**config.mk**
```make
export PLATFORM = ihp-sg13g2
export DESIGN_NAME = alu_arbiter
export DESIGN_NICKNAME = d
export VERILOG_FILES = /design/src/rtl/alu_arbiter.sv
export SDC_FILE = /design/constraint.sdc
export NUM_CORES = 1
export LEC_CHECK = 0
export ABC_AREA = 1
export BUFFER_PORTS_ARGS = -buffer_cell sg13g2_buf_2
export CORE_UTILIZATION = 30
export DETAILED_ROUTE_END_ITERATION = 16
export MAX_ROUTING_LAYER = Metal4
export PLACE_DENSITY = 0.52
export REMOVE_ABC_BUFFERS = 1
export SKIP_LAST_GASP = 1
export SYNTH_ARGS = -nofsm -noshare
export SYNTH_HDL_FRONTEND = slang
export SYNTH_SLANG_ARGS = --single-unit
```
**constraint.sdc**
```tcl
create_clock -name clk -period 1.3 [get_ports clk]
set_input_delay 0.13 -clock clk [delete_from_list [all_inputs] [get_ports clk]]
set_output_delay 0.13 -clock clk [all_outputs]
set_load 0.02 [all_outputs]
```
**src/rtl/alu_arbiter.sv**
```systemverilog
// alu_arbiter: grants one requester at a time onto a shared 12-bit ALU and returns the tagged result.
// Build option ALU_ARB_RR_EN selects round-robin grants; otherwise the lowest index wins.
module alu_arbiter #(
   parameter int NUM_REQ = 4,
   parameter int DATA_W  = 12,
   parameter int ID_W    = 2
) (
   input  logic                      clk,
   input  logic                      rst,
   input  logic [NUM_REQ-1:0]        req_valid,
   output logic [NUM_REQ-1:0]        req_ready,
   input  logic [NUM_REQ*DATA_W-1:0] req_a,
   input  logic [NUM_REQ*DATA_W-1:0] req_b,
   input  logic [NUM_REQ*4-1:0]      req_func,
   output logic [DATA_W-1:0]         alu_a,
   output logic [DATA_W-1:0]         alu_b,
   output logic [3:0]                alu_func,
   input  logic [DATA_W-1:0]         alu_out,
   input  logic                      alu_of,
   input  logic                      alu_carry,
   output logic                      rsp_valid,
   input  logic                      rsp_ready,
   output logic [ID_W-1:0]           rsp_id,
   output logic [DATA_W-1:0]         rsp_data,
   output logic                      rsp_of,
   output logic                      rsp_carry,
   output logic                      rsp_err,
   output logic                      busy
);

   typedef enum logic [1:0] {
      ST_IDLE = 2'd0,
      ST_EXEC = 2'd1,
      ST_RESP = 2'd2
   } state_t;

   state_t              r_state;
   state_t              w_next_state;
   logic                w_any;
   logic [ID_W-1:0]     w_gnt_id;
   logic [NUM_REQ-1:0]  w_ready;
   logic [DATA_W-1:0]   r_alu_a;
   logic [DATA_W-1:0]   r_alu_b;
   logic [3:0]          r_alu_func;
   logic [ID_W-1:0]     r_id;
   logic                r_rsp_valid;
   logic [ID_W-1:0]     r_rsp_id;
   logic [DATA_W-1:0]   r_rsp_data;
   logic                r_rsp_of;
   logic                r_rsp_carry;
   logic                r_rsp_err;
`ifdef ALU_ARB_RR_EN
   logic [ID_W-1:0]     r_ptr;
   int                  w_idx;
`endif

   function automatic logic f_func_ok(input logic [3:0] func);
      case (func)
         4'b0001, 4'b0010, 4'b0100, 4'b0101,
         4'b0110, 4'b1000, 4'b1001: f_func_ok = 1'b1;
         default:                   f_func_ok = 1'b0;
      endcase
   endfunction

   // Grant selection: scan downward so the candidate nearest the search start wins
   always_comb begin
      w_any    = 1'b0;
      w_gnt_id = '0;
`ifdef ALU_ARB_RR_EN
      w_idx    = 0;
      for (int k = NUM_REQ - 1; k >= 0; k--) begin
         w_idx    = (int'(r_ptr) + k >= NUM_REQ) ? (int'(r_ptr) + k - NUM_REQ) : (int'(r_ptr) + k);
         w_gnt_id = req_valid[w_idx] ? ID_W'(w_idx) : w_gnt_id;
         w_any    = w_any | req_valid[w_idx];
      end
`else
      for (int k = NUM_REQ - 1; k >= 0; k--) begin
         w_gnt_id = req_valid[k] ? ID_W'(k) : w_gnt_id;
         w_any    = w_any | req_valid[k];
      end
`endif
   end

   // Next-state and combinational accept
   always_comb begin
      w_next_state = r_state;
      w_ready      = '0;
      case (r_state)
         ST_IDLE: begin
            if (w_any && !rst) begin
               w_next_state      = ST_EXEC;
               w_ready[w_gnt_id] = 1'b1;
            end else begin
               w_next_state = ST_IDLE;
            end
         end
         ST_EXEC: w_next_state = ST_RESP;
         ST_RESP: begin
            if (rsp_ready) begin
               w_next_state = ST_IDLE;
            end else begin
               w_next_state = ST_RESP;
            end
         end
         default: w_next_state = ST_IDLE;
      endcase
   end

   // State register
   always_ff @(posedge clk) begin
      if (rst) begin
         r_state <= ST_IDLE;
      end else begin
         r_state <= w_next_state;
      end
   end

   // Operand capture, result capture and response handshake
   always_ff @(posedge clk) begin
      if (rst) begin
         r_alu_a     <= '0;
         r_alu_b     <= '0;
         r_alu_func  <= 4'b0000;
         r_id        <= '0;
         r_rsp_valid <= 1'b0;
         r_rsp_id    <= '0;
         r_rsp_data  <= '0;
         r_rsp_of    <= 1'b0;
         r_rsp_carry <= 1'b0;
         r_rsp_err   <= 1'b0;
      end else begin
         case (r_state)
            ST_IDLE: begin
               if (w_any) begin
                  r_alu_a    <= req_a[int'(w_gnt_id) * DATA_W +: DATA_W];
                  r_alu_b    <= req_b[int'(w_gnt_id) * DATA_W +: DATA_W];
                  r_alu_func <= req_func[int'(w_gnt_id) * 4 +: 4];
                  r_id       <= w_gnt_id;
               end
            end
            ST_EXEC: begin
               r_rsp_valid <= 1'b1;
               r_rsp_id    <= r_id;
               // Unsupported codes leave the ALU output undriven; never let it through
               if (f_func_ok(r_alu_func)) begin
                  r_rsp_data  <= alu_out;
                  r_rsp_of    <= alu_of;
                  r_rsp_carry <= alu_carry;
                  r_rsp_err   <= 1'b0;
               end else begin
                  r_rsp_data  <= '0;
                  r_rsp_of    <= 1'b0;
                  r_rsp_carry <= 1'b0;
                  r_rsp_err   <= 1'b1;
               end
            end
            ST_RESP: begin
               if (rsp_ready) begin
                  r_rsp_valid <= 1'b0;
                  r_rsp_err   <= 1'b0;
               end
            end
            default: begin
               r_rsp_valid <= 1'b0;
            end
         endcase
      end
   end

`ifdef ALU_ARB_RR_EN
   // Round-robin pointer moves just past each granted requester
   always_ff @(posedge clk) begin
      if (rst) begin
         r_ptr <= '0;
      end else if (r_state == ST_IDLE && w_any) begin
         r_ptr <= (int'(w_gnt_id) == NUM_REQ - 1) ? '0 : w_gnt_id + ID_W'(1);
      end else begin
         r_ptr <= r_ptr;
      end
   end
`endif

   assign req_ready = w_ready;
   assign alu_a     = r_alu_a;
   assign alu_b     = r_alu_b;
   assign alu_func  = r_alu_func;
   assign rsp_valid = r_rsp_valid;
   assign rsp_id    = r_rsp_id;
   assign rsp_data  = r_rsp_data;
   assign rsp_of    = r_rsp_of;
   assign rsp_carry = r_rsp_carry;
   assign rsp_err   = r_rsp_err;
   assign busy      = (r_state != ST_IDLE);

endmodule

```
**ihp-sg13g2_excerpts/config.mk**
```make
# Some lines of ihp-sg13g2/config.mk
# A value set with ?= is a default, which the design's own settings replace.
export DONT_USE_CELLS += \
sg13g2_lgcp_1 \
sg13g2_sighold \
sg13g2_slgcp_1 \
sg13g2_dfrbp_2
export MIN_ROUTING_LAYER    ?= Metal2
export MAX_ROUTING_LAYER    ?= Metal5
```
**ihp-sg13g2_excerpts/tech.lef**
```lef
# Some lines of ihp-sg13g2/lef/sg13g2_tech.lef
LAYER Metal1
  TYPE ROUTING ;
  DIRECTION HORIZONTAL ;
  PITCH 0.42 ;
  WIDTH 0.16 ;
END Metal1
LAYER Metal2
  TYPE ROUTING ;
  DIRECTION VERTICAL ;
  PITCH 0.48 ;
  WIDTH 0.20 ;
END Metal2
LAYER Metal3
  TYPE ROUTING ;
  DIRECTION HORIZONTAL ;
  PITCH 0.42 ;
  WIDTH 0.20 ;
END Metal3
LAYER Metal4
  TYPE ROUTING ;
  DIRECTION VERTICAL ;
  PITCH 0.48 ;
  WIDTH 0.20 ;
END Metal4
LAYER Metal5
  TYPE ROUTING ;
  DIRECTION HORIZONTAL ;
  PITCH 0.42 ;
  WIDTH 0.20 ;
END Metal5
# Some lines of ihp-sg13g2/lef/sg13g2_stdcell.lef
SITE CoreSite
  CLASS CORE ;
  SIZE 0.48 BY 3.78 ;
END CoreSite
```
**ihp-sg13g2_excerpts/setRC.tcl**
```tcl
# Some lines of ihp-sg13g2/setRC.tcl
# kohm/um and pF/um, for estimates until the routed wires are extracted.
set_layer_rc -layer Metal2 -resistance 2.53519E-03 -capacitance 1.69121E-04
set_layer_rc -layer Metal3 -resistance 1.54329E-03 -capacitance 1.82832E-04
set_layer_rc -layer Metal4 -resistance 6.31424E-04 -capacitance 1.66454E-04
set_layer_rc -layer Metal5 -resistance 6.84051E-04 -capacitance 8.57431E-05
set_wire_rc -signal -resistance 2.07259E-03 -capacitance 1.73072E-04
set_wire_rc -clock -resistance 2.48603E-03 -capacitance 1.44812E-04
```
**ihp-sg13g2_excerpts/cells.lib**
```liberty
/* An excerpt, not the whole library; the values are those that the flow read. It holds, for a
   selection of cell families, the type with the most total area after synthesis of the first run.
   It also covers part of the worst setup path after layout of the first run. Delay tables are given
   for some arcs of that path, cut to the rows and columns near its slews and loads. The other
   tables are samples, cut to their first index points. Other cells, attributes and tables are
   omitted. */
/* ihp-sg13g2/lib/sg13g2_stdcell_typ_1p20V_25C.lib */
library (sg13g2_stdcell_typ_1p20V_25C) {
  delay_model : table_lookup;
  capacitive_load_unit (1,pf);
  leakage_power_unit : "1pW";
  time_unit : "1ns";
  voltage_unit : "1V";
  nom_temperature : 25;
  nom_voltage : 1.2;
  operating_conditions (sg13g2_stdcell_typ_1p20V_25C) {
    process : 1;
    temperature : 25;
    voltage : 1.2;
  }
  lu_table_template (TIMING_DELAY_7x7ds1) {
    variable_1 : input_net_transition;
    variable_2 : total_output_net_capacitance;
  }
  power_lut_template (passive_POWER_7x1ds1) {
    variable_1 : input_transition_time;
  }
  cell (sg13g2_a21oi_1) {
    area : 9.072;
    cell_leakage_power : 114.477;
    pin (Y) {
      direction : "output";
      function : "!((A1*A2)+B1)";
    }
    pin (A1) {
      direction : "input";
      capacitance : 0.00301392;
    }
    pin (A2) {
      direction : "input";
      capacitance : 0.00304949;
    }
    pin (B1) {
      direction : "input";
      capacitance : 0.00287829;
    }
  }
  cell (sg13g2_and3_1) {
    area : 12.7008;
    pin (X) {
      direction : "output";
      function : "(A*B*C)";
      timing () {
        related_pin : "C";
        timing_sense : positive_unate;
        timing_type : combinational;
        cell_fall (TIMING_DELAY_7x7ds1) {
          index_1 ("0.0186, 0.0966, 0.174");
          index_2 ("0.001, 0.0234");
          values ( \
            "0.0691248, 0.127808", \
            "0.107598, 0.167", \
            "0.133672, 0.194448" \
          );
        }
      }
    }
    pin (A) {
      direction : "input";
      capacitance : 0.00253572;
    }
    pin (B) {
      direction : "input";
      capacitance : 0.00251441;
    }
    pin (C) {
      direction : "input";
      capacitance : 0.00252248;
    }
  }
  cell (sg13g2_buf_2) {
    area : 9.072;
    pin (X) {
      direction : "output";
      function : "A";
      timing () {
        related_pin : "A";
        timing_sense : positive_unate;
        timing_type : combinational;
        cell_fall (TIMING_DELAY_7x7ds1) {
          index_1 ("0.0186, 0.0966");
          index_2 ("0.001, 0.0468, 0.078");
          values ( \
            "0.0610477, 0.122568, 0.157706", \
            "0.0973287, 0.160149, 0.195372" \
          );
        }
      }
    }
    pin (A) {
      direction : "input";
      capacitance : 0.00261926;
    }
  }
  cell (sg13g2_dfrbpq_1) {
    area : 48.9888;
    cell_leakage_power : 510.516;
    pin (Q) {
      direction : "output";
      function : "IQ";
    }
    pin (CLK) {
      direction : "input";
      capacitance : 0.00276968;
      internal_power () {
        rise_power (passive_POWER_7x1ds1) {
          index_1 ("0.0186, 0.0966, 0.174");
          values ( \
            "0.0110468, 0.0106605, 0.0106869" \
          );
        }
      }
    }
    pin (D) {
      direction : "input";
      capacitance : 0.00141962;
    }
    pin (RESET_B) {
      direction : "input";
      capacitance : 0.00508666;
    }
    ff (IQ,IQN) {
      clear : "RESET_B'";
      clocked_on : "CLK";
      next_state : "D";
    }
  }
  cell (sg13g2_inv_1) {
    area : 5.4432;
    pin (Y) {
      direction : "output";
      function : "!(A)";
      timing () {
        related_pin : "A";
        timing_sense : negative_unate;
        timing_type : combinational;
        cell_rise (TIMING_DELAY_7x7ds1) {
          index_1 ("0.0186, 0.0966");
          index_2 ("0.001, 0.0234");
          values ( \
            "0.0205647, 0.0848969", \
            "0.0398334, 0.127379" \
          );
        }
      }
    }
    pin (A) {
      direction : "input";
      capacitance : 0.00286745;
    }
  }
  cell (sg13g2_nand2_1) {
    area : 7.2576;
    pin (Y) {
      direction : "output";
      function : "!(A*B)";
      timing () {
        related_pin : "A";
        timing_sense : negative_unate;
        timing_type : combinational;
        cell_fall (TIMING_DELAY_7x7ds1) {
          index_1 ("0.0186, 0.0966");
          index_2 ("0.001, 0.0234, 0.039, 0.0648");
          values ( \
            "0.0301493, 0.124142, 0.187883, 0.29313", \
            "0.0529312, 0.165599, 0.230177, 0.335584" \
          );
        }
      }
    }
    pin (A) {
      direction : "input";
      capacitance : 0.00288593;
    }
    pin (B) {
      direction : "input";
      capacitance : 0.00297812;
    }
  }
  cell (sg13g2_nand2b_1) {
    area : 9.072;
    pin (Y) {
      direction : "output";
      function : "!(!A_N*B)";
      timing () {
        related_pin : "B";
        timing_sense : negative_unate;
        timing_type : combinational;
        cell_rise (TIMING_DELAY_7x7ds1) {
          index_1 ("0.0966, 0.174, 0.3294");
          index_2 ("0.001, 0.0234");
          values ( \
            "0.0523392, 0.133828", \
            "0.0661732, 0.168479", \
            "0.0846568, 0.222798" \
          );
        }
      }
    }
    pin (A_N) {
      direction : "input";
      capacitance : 0.00224218;
    }
    pin (B) {
      direction : "input";
      capacitance : 0.00302537;
    }
  }
  cell (sg13g2_nand3_1) {
    area : 9.072;
    cell_leakage_power : 87.1848;
    pin (Y) {
      direction : "output";
      function : "!(A*B*C)";
    }
    pin (A) {
      direction : "input";
      capacitance : 0.00287977;
    }
    pin (B) {
      direction : "input";
      capacitance : 0.00300949;
    }
    pin (C) {
      direction : "input";
      capacitance : 0.00297917;
    }
  }
  cell (sg13g2_nor2_1) {
    area : 7.2576;
    cell_leakage_power : 82.9235;
    pin (Y) {
      direction : "output";
      function : "!(A+B)";
    }
    pin (A) {
      direction : "input";
      capacitance : 0.00304068;
    }
    pin (B) {
      direction : "input";
      capacitance : 0.00291906;
    }
  }
}
```
The excerpt's cells in the synthesized netlist of the first run
Instances and area: dfrbpq_1 (count 50, total area 2449.4 sq um); nand3_1 (count 143, total area 1297.3 sq um); nand2_1 (count 63, total area 457.2 sq um); nand2b_1 (count 40, total area 362.9 sq um); a21oi_1 (count 35, total area 317.5 sq um); nor2_1 (count 36, total area 261.3 sq um); buf_2 (count 14, total area 127.0 sq um); inv_1 (count 12, total area 65.3 sq um); and3_1 (count 1, total area 12.7 sq um); other types (13) (count 78, total area 836.4 sq um); all cells (count 472, total area 6187.1 sq um).

Slew, load and delay along the final worst setup path of the first run
With extracted wires. A load is pins plus wire; the timer also models wire resistance, so a delay can differ from the table's value at that load.

Path kind: input -> output. Arrival at the input port: 0.1300 ns.

Arc by arc: buf_2 (timing arc A -> X, edge in and out fall -> fall, wire delay to the input 0.0001 ns, slew at the input 0.0001 ns, fanout 8, output load 0.0448 pF, cell delay 0.1097 ns); inv_1 (timing arc A -> Y, edge in and out fall -> rise, wire delay to the input 0.0018 ns, slew at the input 0.0808 ns, fanout 1, output load 0.0033 pF, cell delay 0.0445 ns); nand2_1 (timing arc A -> Y, edge in and out rise -> fall, wire delay to the input 0.0000 ns, slew at the input 0.0338 ns, fanout 2, output load 0.0175 pF, cell delay 0.1066 ns); nand2b_1 (timing arc B -> Y, edge in and out fall -> rise, wire delay to the input 0.0003 ns, slew at the input 0.1100 ns, fanout 1, output load 0.0038 pF, cell delay 0.0652 ns); nand2_1 (timing arc A -> Y, edge in and out rise -> fall, wire delay to the input 0.0000 ns, slew at the input 0.0472 ns, fanout 6, output load 0.0434 pF, cell delay 0.2210 ns); buf_1 (timing arc A -> X, edge in and out fall -> fall, wire delay to the input 0.0010 ns, slew at the input 0.2501 ns, fanout 3, output load 0.0130 pF, cell delay 0.1508 ns); and3_1 (timing arc C -> X, edge in and out fall -> fall, wire delay to the input 0.0002 ns, slew at the input 0.0541 ns, fanout 1, output load 0.0061 pF, cell delay 0.1001 ns); buf_2 (timing arc A -> X, edge in and out fall -> fall, wire delay to the input 0.0001 ns, slew at the input 0.0318 ns, fanout 1, output load 0.0263 pF, cell delay 0.1009 ns).

Arrival time: 1.0327 ns. Data required time: 1.1700 ns. Path slack: 0.1373 ns.

==> results, run 1 <==
- The flow ran to the end, and the final reports show no timing, DRC or antenna violations.
- Setup repair after global routing left no endpoint under its margin.
- The overall die area is 31900 µm².
- Of the synthesized area, sequential elements account for 39.6%.
- The relative area change from synthesis to final layout is 36.7%.
- For the worst setup path, the data required time is 1.17 ns.
- Sorting the synthesized cells by how often they occur yields sg13g2_nand3_1, sg13g2_nand2_1, sg13g2_dfrbpq_1.
- The floorplan step set the die width to 179 µm.
- The leakage power is 0.750 µW.
- The violation count after the first detailed-routing iteration is 179.
- The number of placed instances, taps included, is 720.
- In the synthesized netlist the dominant register cell turns out to be sg13g2_dfrbpq_1.
- The average wire length per cell after detail routing is 25.4 µm.
- Using the TritonRoute via totals, the vias-per-cell ratio works out to 5.14.
- The post-synthesis register bit count is 50.
- The slowest library cell on the worst path is sg13g2_nand2_1.
- TritonCTS built the clock tree.
- The number of max-cap violations is 0.
- The routed wire length on Metal3 is 9260 µm.
- Between clock sinks in the finished design, the worst skew comes to 0.00288 ns.
- At the pin with the least slew margin, the transition time is 0.250 ns.
- Measured against its own limit, the worst slew margin works out to 90.0%.
- The antenna diode count is 0.
- The number of hold violations in the final report was 0.
- The root buffer cell is sg13g2_buf_8.
- The post-synthesis area per instance is 13.1 µm².
- The finished layout holds 742 standard cells, fillers aside.
- Once detail routing completed, the nets flagged for antenna violations numbered 0.
- After synthesis, the largest area contributor takes up 39.6% of total cell area.
- The family with the most delay on the worst path is simple AND/OR/NAND/NOR gates.
- Timing would allow up to 860 MHz.
- The initial antenna violation count is 0.
- The number of hold buffers added after CTS was 0.
- After floorplanning, the core was divided into 37 placement rows.
- For this run, the post-layout net count is 871.
- Of all nets on the critical path, the largest fanout is 8.
- The kind of path behind the tightest hold check is in -> reg.
- CTS built an H-tree with a depth of 3.
- The total clock buffers created by CTS is 9.
- The wire length on Metal4 is 188 µm.
- The critical path class is in -> out.
- The synthesized netlist occupies a cell area of 6190 µm².
- After technology mapping, the gate count stands at 472.
- Walking the worst path, the cells encountered are buf_2, inv_1, nand2_1, nand2b_1, nand2_1, buf_1, and3_1, buf_2.
- The Yosys warning count is 1.
- The first global-routing pass estimated 28000 µm of wire.
- The via count of the first global-routing pass is 4142.
- The worst setup path is launched from a primary input.
- The floorplan die height is 179 µm.
- The number of clock sinks is 50.
- The remaining global-route overflow is 0.
- The largest voltage drop on the vdd net is 12.1 mV.
- The number of buffers and inverters on the critical path is 4.
- The count of cells resized by post-cts repair is 0.
- The unique cell type count in the Yosys netlist is 22.
- The global router's overall resource usage is 10.8%.
- The max-slew violation count is 0.
- The final clock period utilization by the worst path is 89.4%.
- The critical path's largest stage delay is 0.22 ns.
- For this configuration, the core starts out at a cell density of 30.9%.
- In the final routing, the length of wire on Metal2 measures 9420 µm.
- The detailed-routing iteration count for the pre-antenna-repair pass is 4.
- By instance count, the leading cell after synthesis is sg13g2_nand3_1.
- The worst path needs 1.16 ns of the cycle, external delays included.
- In this run the post-CTS setup repair buffer count came out at 0.
- The power consumption is 4360 µW.
- The max-fanout violation count is 0.
- The clock transition time at the flip-flop clock pins of the worst setup and hold paths is 0.03 ns.
- For this run, design rule violations remaining after detail routing come to 0.
- The cell type with the highest aggregate area in the netlist is sg13g2_dfrbpq_1.
- The number of setup violations in the final report is 0.
- The congestion estimate from routability-driven global placement came to 0.745.
- By area the synthesized netlist is led by sg13g2_dfrbpq_1, sg13g2_nand3_1, sg13g2_nand2_1.
- The floorplan step defined a core boundary enclosing 20000 µm².
- The power density normalized to cell area is 516 nW/µm².
- The total length of routed wires is 18900 µm.
- The clock latency of the later-clocked register in the worst-skew pair is 0.17 ns.
- The post-route netlist has 28.4% of its cells at a drive strength greater than 1.
- The design received a total of 0 well taps at floorplan.
- Setup total negative slack on the finished layout was measured at 0 ns.
- During I/O placement, the number of pins put on the boundary was 184.
- STA puts the critical path data arrival time at 1.03 ns.
- The final HPWL from detailed placement is 16000 µm.
- Port buffering added 183 buffers.
- The maximum root-to-sink buffer count is 2.
- STA classifies the critical path endpoint as an output port.
- Entering global routing, the biggest net connects 9 pins.
- The routed layout has 3813 vias.
-- worst min-delay path, stage by stage --
cell,delay [ns]
sg13g2_buf_2,0.06
sg13g2_nand3_1,0.04
sg13g2_a21oi_1,0.05
-- stage by stage --
stage | utilization (%) | hold slack [ns] | worst slack (ns) | instance area, µm²
floorplan | - | 0.183 | -0.579 | 6030
global placement | 40.8 | 0.293 | 0.0585 | 8160
detailed placement | 40.8 | 0.293 | 0.0877 | 8160
CTS | 42.0 | 0.124 | 0.0244 | 8410
global route | 42.3 | 0.119 | 0.0418 | 8460
finish | 42.3 | 0.136 | 0.137 | 8460
-- metal layers --
layer,track usage [%],up-vias,part of all wire [%]
Metal2,17.4,1660,50
Metal4,0.170,0,1.0
Metal3,14.0,37,49
Metal5,-,-,0
Metal1,-,2116,-
-- flip-flops by register name (all words and copies together) (netlist names) --
register / count
rsp_id: 2
alu_func: 4
alu_a: 12
rsp_of: 1
r_id: 2
rsp_data: 12
rsp_err: 1
rsp_carry: 1
r_state: 2
alu_b: 12
rsp_valid: 1
-- report_power, final --
| group | total [µW] | switching [µW] | internal, µW |
|---|---|---|---|
| clock | 919 | 394 | 524 |
| combinational | 1050 | 591 | 458 |
| sequential | 2390 | 69.2 | 2330 |
-- layout make-up --
class	count	area (µm²)
Tie cell	50	363
Timing Repair Buffer	251	2190
Sequential cell	50	2450
Clock inverter	6	32.7
Multi-Input combinational cell	362	3130
Inverter	14	79.8
Clock buffer	9	212
Fill cell	1356	11500
-- worst paths after layout --
| check | startpoint | to | slack, ns | depth (start not counted) |
|---|---|---|---|---|
| worst max-delay path | req_valid[2] | req_ready[0] | 0.14 | 8 |
| worst min-delay path | req_b[6] | alu_b[6] | 0.14 | 3 |
| worst max register to register | r_state[0] | alu_b[0] | 0.21 | 7 |
| worst min register to register | r_id[1] | rsp_id[1] | 0.31 | 2 |
-- cells by family (layout without fill, tap and decap cells) --
logic type,count (synthesis),in the layout,synth area share [%]
and+or+nand+nor,308,308,42.6
buffers and inverters,59,280,9.65
AOI/OAI and AO/OA,54,54,8.09
DFF,50,50,39.6
other,1,50,0.117
-- cell usage in the layout, fill, tap and decap left out --
master / count
sg13g2_buf_2: 189
sg13g2_nand3_1: 143
sg13g2_nand2_1: 63
sg13g2_buf_1: 59
sg13g2_dfrbpq_1: 50
sg13g2_tiehi: 50
sg13g2_nand2b_1: 40
sg13g2_nor2_1: 36
sg13g2_a21oi_1: 35
sg13g2_inv_1: 18
sg13g2_o21ai_1: 17
sg13g2_nor3_1: 16
sg13g2_buf_8: 9
sg13g2_nand2_2: 4
sg13g2_nor2_2: 3
sg13g2_buf_4: 3
sg13g2_inv_2: 2
sg13g2_and3_1: 1
sg13g2_nor4_1: 1
sg13g2_a221oi_1: 1
sg13g2_a21oi_2: 1
sg13g2_nor2b_1: 1
Note: power is estimated with default switching activity, not from simulation.
==> run 2: changes to the inputs <==
--- a/config.mk
+++ b/config.mk
@@ -7,10 +7,12 @@
 export LEC_CHECK = 0
 export ABC_AREA = 1
 export BUFFER_PORTS_ARGS = -buffer_cell sg13g2_buf_2
+export CELL_PAD_IN_SITES_DETAIL_PLACEMENT = 2
+export CELL_PAD_IN_SITES_GLOBAL_PLACEMENT = 2
 export CORE_UTILIZATION = 30
 export DETAILED_ROUTE_END_ITERATION = 16
 export MAX_ROUTING_LAYER = Metal4
-export PLACE_DENSITY = 0.52
+export PLACE_DENSITY = 0.86
 export REMOVE_ABC_BUFFERS = 1
 export SKIP_LAST_GASP = 1
 export SYNTH_ARGS = -nofsm -noshare
==> results, run 2 (synthesis gave the netlist of run 1 again) <==
- The violation count after the first detailed-routing iteration is 196 (+9.5%).
- The leakage power is 0.735 µW (-1.9%).
- The fraction of final layout cells sized beyond drive strength 1 is 28.1% (-0.37 points).
- The clock transition time at the flip-flop clock pins of the worst setup and hold paths was 0.03 ns (about the same).
- The worst slew margin relative to its limit is 80.7% (-9.3 points).
- The net load switching power was 1110 µW (+5.1%).
- The post-CTS setup repair buffer count is 0 (unchanged).
- The root buffer cell is sg13g2_buf_8.
- The number of tapcells is 0 (unchanged).
- The clock latency of the later-clocked register in the worst-skew pair is 0.18 ns (about the same).
- The total clock buffers created by CTS is 9 (unchanged).
- The count of cells resized by post-cts repair is 0 (unchanged).
- The run finished with clean final reports.
- The number of hold violations in the final report came to 0 (unchanged).
- TritonCTS built the clock tree.
- The last element of the critical path is rsp_data[2].
- The minimum clock period is 1.15 ns (-0.0154 ns).
- The critical path starts at r_state[1].
- The number of clock sinks is 50 (unchanged).
- The library cell used most frequently in the layout, excluding fill and tap cells, is sg13g2_buf_2.
- The via count of the first global-routing pass is 4519 (+9.1%).
- The count of standard-cell rows is 37 (unchanged).
- The transition time of the tightest slew-check pin is 0.483 ns (+0.233 ns).
- The detailed-routing iteration count for the pre-antenna-repair pass is 4 (unchanged).
- Setup repair after global routing left no endpoint under its margin.
- The final HPWL from detailed placement came to 18700 µm (+17%).
- The final-stage net count is 870 (-0.11%).
- The max-slew violation count is 0 (unchanged).
- The via density per instance is 5.40 (+5.1%).
- The data required time of the worst path came to 1.34 ns (+0.17 ns).
- The number of setup violations in the final report is 0 (unchanged).
- The maximum root-to-sink buffer count is 2 (unchanged).
- The final clock period utilization by the worst path is 88.3% (-1.2 points).
- The initial antenna violation count is 0 (unchanged).
- The share of total power consumed by net switching is 25.1% (+0.89 points).
- The weighted congestion at the end of routability-driven global placement is 0.745 (-0.12%).
- The path class of the tightest hold or removal check is in -> reg.
- The number of max-cap violations is 0 (unchanged).
- The reg-to-reg setup timing slack is 0.15 ns (-0.06 ns).
- The starting density of the core was 30.9% (unchanged).
- The critical path class is reg -> reg.
- The worst flop-to-flop path startpoint is r_state[1].
- The power density normalized to cell area is 523 nW/µm² (+1.4%).
- The max-fanout violation count is 0 (unchanged).
- The cell depth of the worst hold path is 3 (unchanged).
- The worst setup path is captured at a flip-flop.
- The sequential fraction of design power came to 54.1% (-0.8 points).
- The remaining global-route overflow came to 0 (unchanged).
- The global-route wire length before repair is 32300 µm (+15%).
- The internal power is 3310 µW (+0.22%).
- The startpoint type of the worst setup path is a flip-flop.
- The maximum achievable frequency is 872 MHz (+1.3%).
- The setup TNS after final layout is 0 ns (unchanged).
- The largest fanout on the critical path is 8 (unchanged).
- Leaving out fill and tap cells, the most frequent cells in the layout are sg13g2_buf_2, sg13g2_nand3_1, sg13g2_nand2_1.
- The placed standard-cell area came to 8190 µm² (+0.36%).
- The number of input and output port buffers inserted is 183 (unchanged).
- The number of primary I/O pins is 184 (unchanged).
- The largest net degree at the start of global routing is 9 (unchanged).
- The data arrival at the endpoint of the critical path is 1.18 ns (+0.15 ns).
- The largest voltage drop on the vdd net came to 6.00 mV (-50%).
- The fill cell instance count of the final layout is 1479 (+9.1%).
- The horizontal extent of the die came to 179 µm (unchanged).
- The count of nets left with antenna violations after detail routing is 0 (unchanged).
- The combinational power share was 24.8% (+0.8 points).
- The relative area change from synthesis to final layout is 36.7% (unchanged).
- The floorplan die height is 179 µm (unchanged).
- The worst setup skew after layout is 0.00393 ns (+0.00105 ns).
- The H-tree depth reported by CTS is 3 (unchanged).
- The antenna diode count came to 0 (unchanged).
- The count of hold buffers inserted by post-cts repair came to 0 (unchanged).
- The average wire length per cell after detail routing is 29.4 µm (+16%).
- The remaining design rule violation count was 0 (unchanged).
- The number of cells on the worst reg-to-reg path is 7 (unchanged).
- The share of power burned in the clock network is 21.0% (about the same).
- The area of the core is 20000 µm² (unchanged).
- The total length of routed wires is 21800 µm (+15%).
- The via count is 4003 (+5.0%).
- The worst register-to-register path ends at rsp_data[2].
- The global router's overall resource usage is 12.6% (+1.7 points).
- The final design instance area without fill is 8460 µm² (unchanged).
- The overall die area is 31900 µm² (unchanged).
## run 2: cell types whose count changed in the layout (fill, tap and decap cells not counted)
cell | before | now
sg13g2_buf_1 | 59 | 61
sg13g2_buf_2 | 189 | 187
sg13g2_buf_4 | 3 | 0
sg13g2_buf_8 | 9 | 11
## run 2: layout make-up
| type | instances | area [µm²] | share of cell area, % |
|---|---|---|---|
| multi-input combinational | 362 | 3130 | 37.1 |
| clock inverter | 6 | 32.7 | 0.386 |
| timing repair buffer | 250 | 2190 | 25.9 |
| inverter | 14 | 79.8 | 0.944 |
| clock buffer | 9 | 212 | 2.51 |
| sequential | 50 | 2450 | 29.0 |
| tie | 50 | 363 | 4.29 |
## run 2: worst min path at each step
| stage | from | endpoint |
|---|---|---|
| 6_report | req_b[7] | alu_b[7] |
| 5_1_grt | req_a[8] | alu_a[8] |
| 4_1_cts | req_b[7] | alu_b[7] |
| 3_5_place_dp | rsp_id[0] | rsp_id[0] |
| 3_3_place_gp | rsp_id[0] | rsp_id[0] |
| 2_1_floorplan | rst | rsp_valid |
## run 2: power by group through the flow
stage          logic [µW]  registers (µW)  clock network (µW)
2_1_floorplan         450            2490                   0
3_3_place_gp         1050            2400                   0
3_5_place_dp         1100            2410                   0
4_1_cts              1100            2390                 968
5_1_grt              1220            2410                1020
6_report             1100            2390                 931
## run 2: per-stage QoR
stage / power [µW] / setup WS [ns] / hold slack [ns] / std cells / utilization, %
after floorplan: 2940 / -0.579 / 0.183 / 476 / -
after global placement: 3450 / 0.0485 / 0.281 / 723 / 40.9
after detailed placement: 3510 / -0.00937 / 0.284 / 723 / 40.9
after CTS: 4460 / 0.00618 / 0.119 / 738 / 42.2
after global routing: 4650 / 0.0275 / 0.120 / 741 / 42.3
final: 4420 / 0.153 / 0.129 / 741 / 42.3
## run 2: worst max-delay path, stage by stage (launching register included)
cell	delay, ns
sg13g2_dfrbpq_1	0.21
sg13g2_inv_1	0.07
sg13g2_nand2_2	0.12
sg13g2_buf_1	0.17
sg13g2_buf_1	0.17
sg13g2_nand2b_1	0.08
sg13g2_o21ai_1	0.07
sg13g2_nor3_1	0.11
## run 2: metal layers
layer   global-route usage, %  up-vias  wire [µm]
Metal5                      -        -          0
Metal4                      0        0        215
Metal3                   15.1       46       9990
Metal2                   21.8     1841      11600
Metal1                      -     2116          -
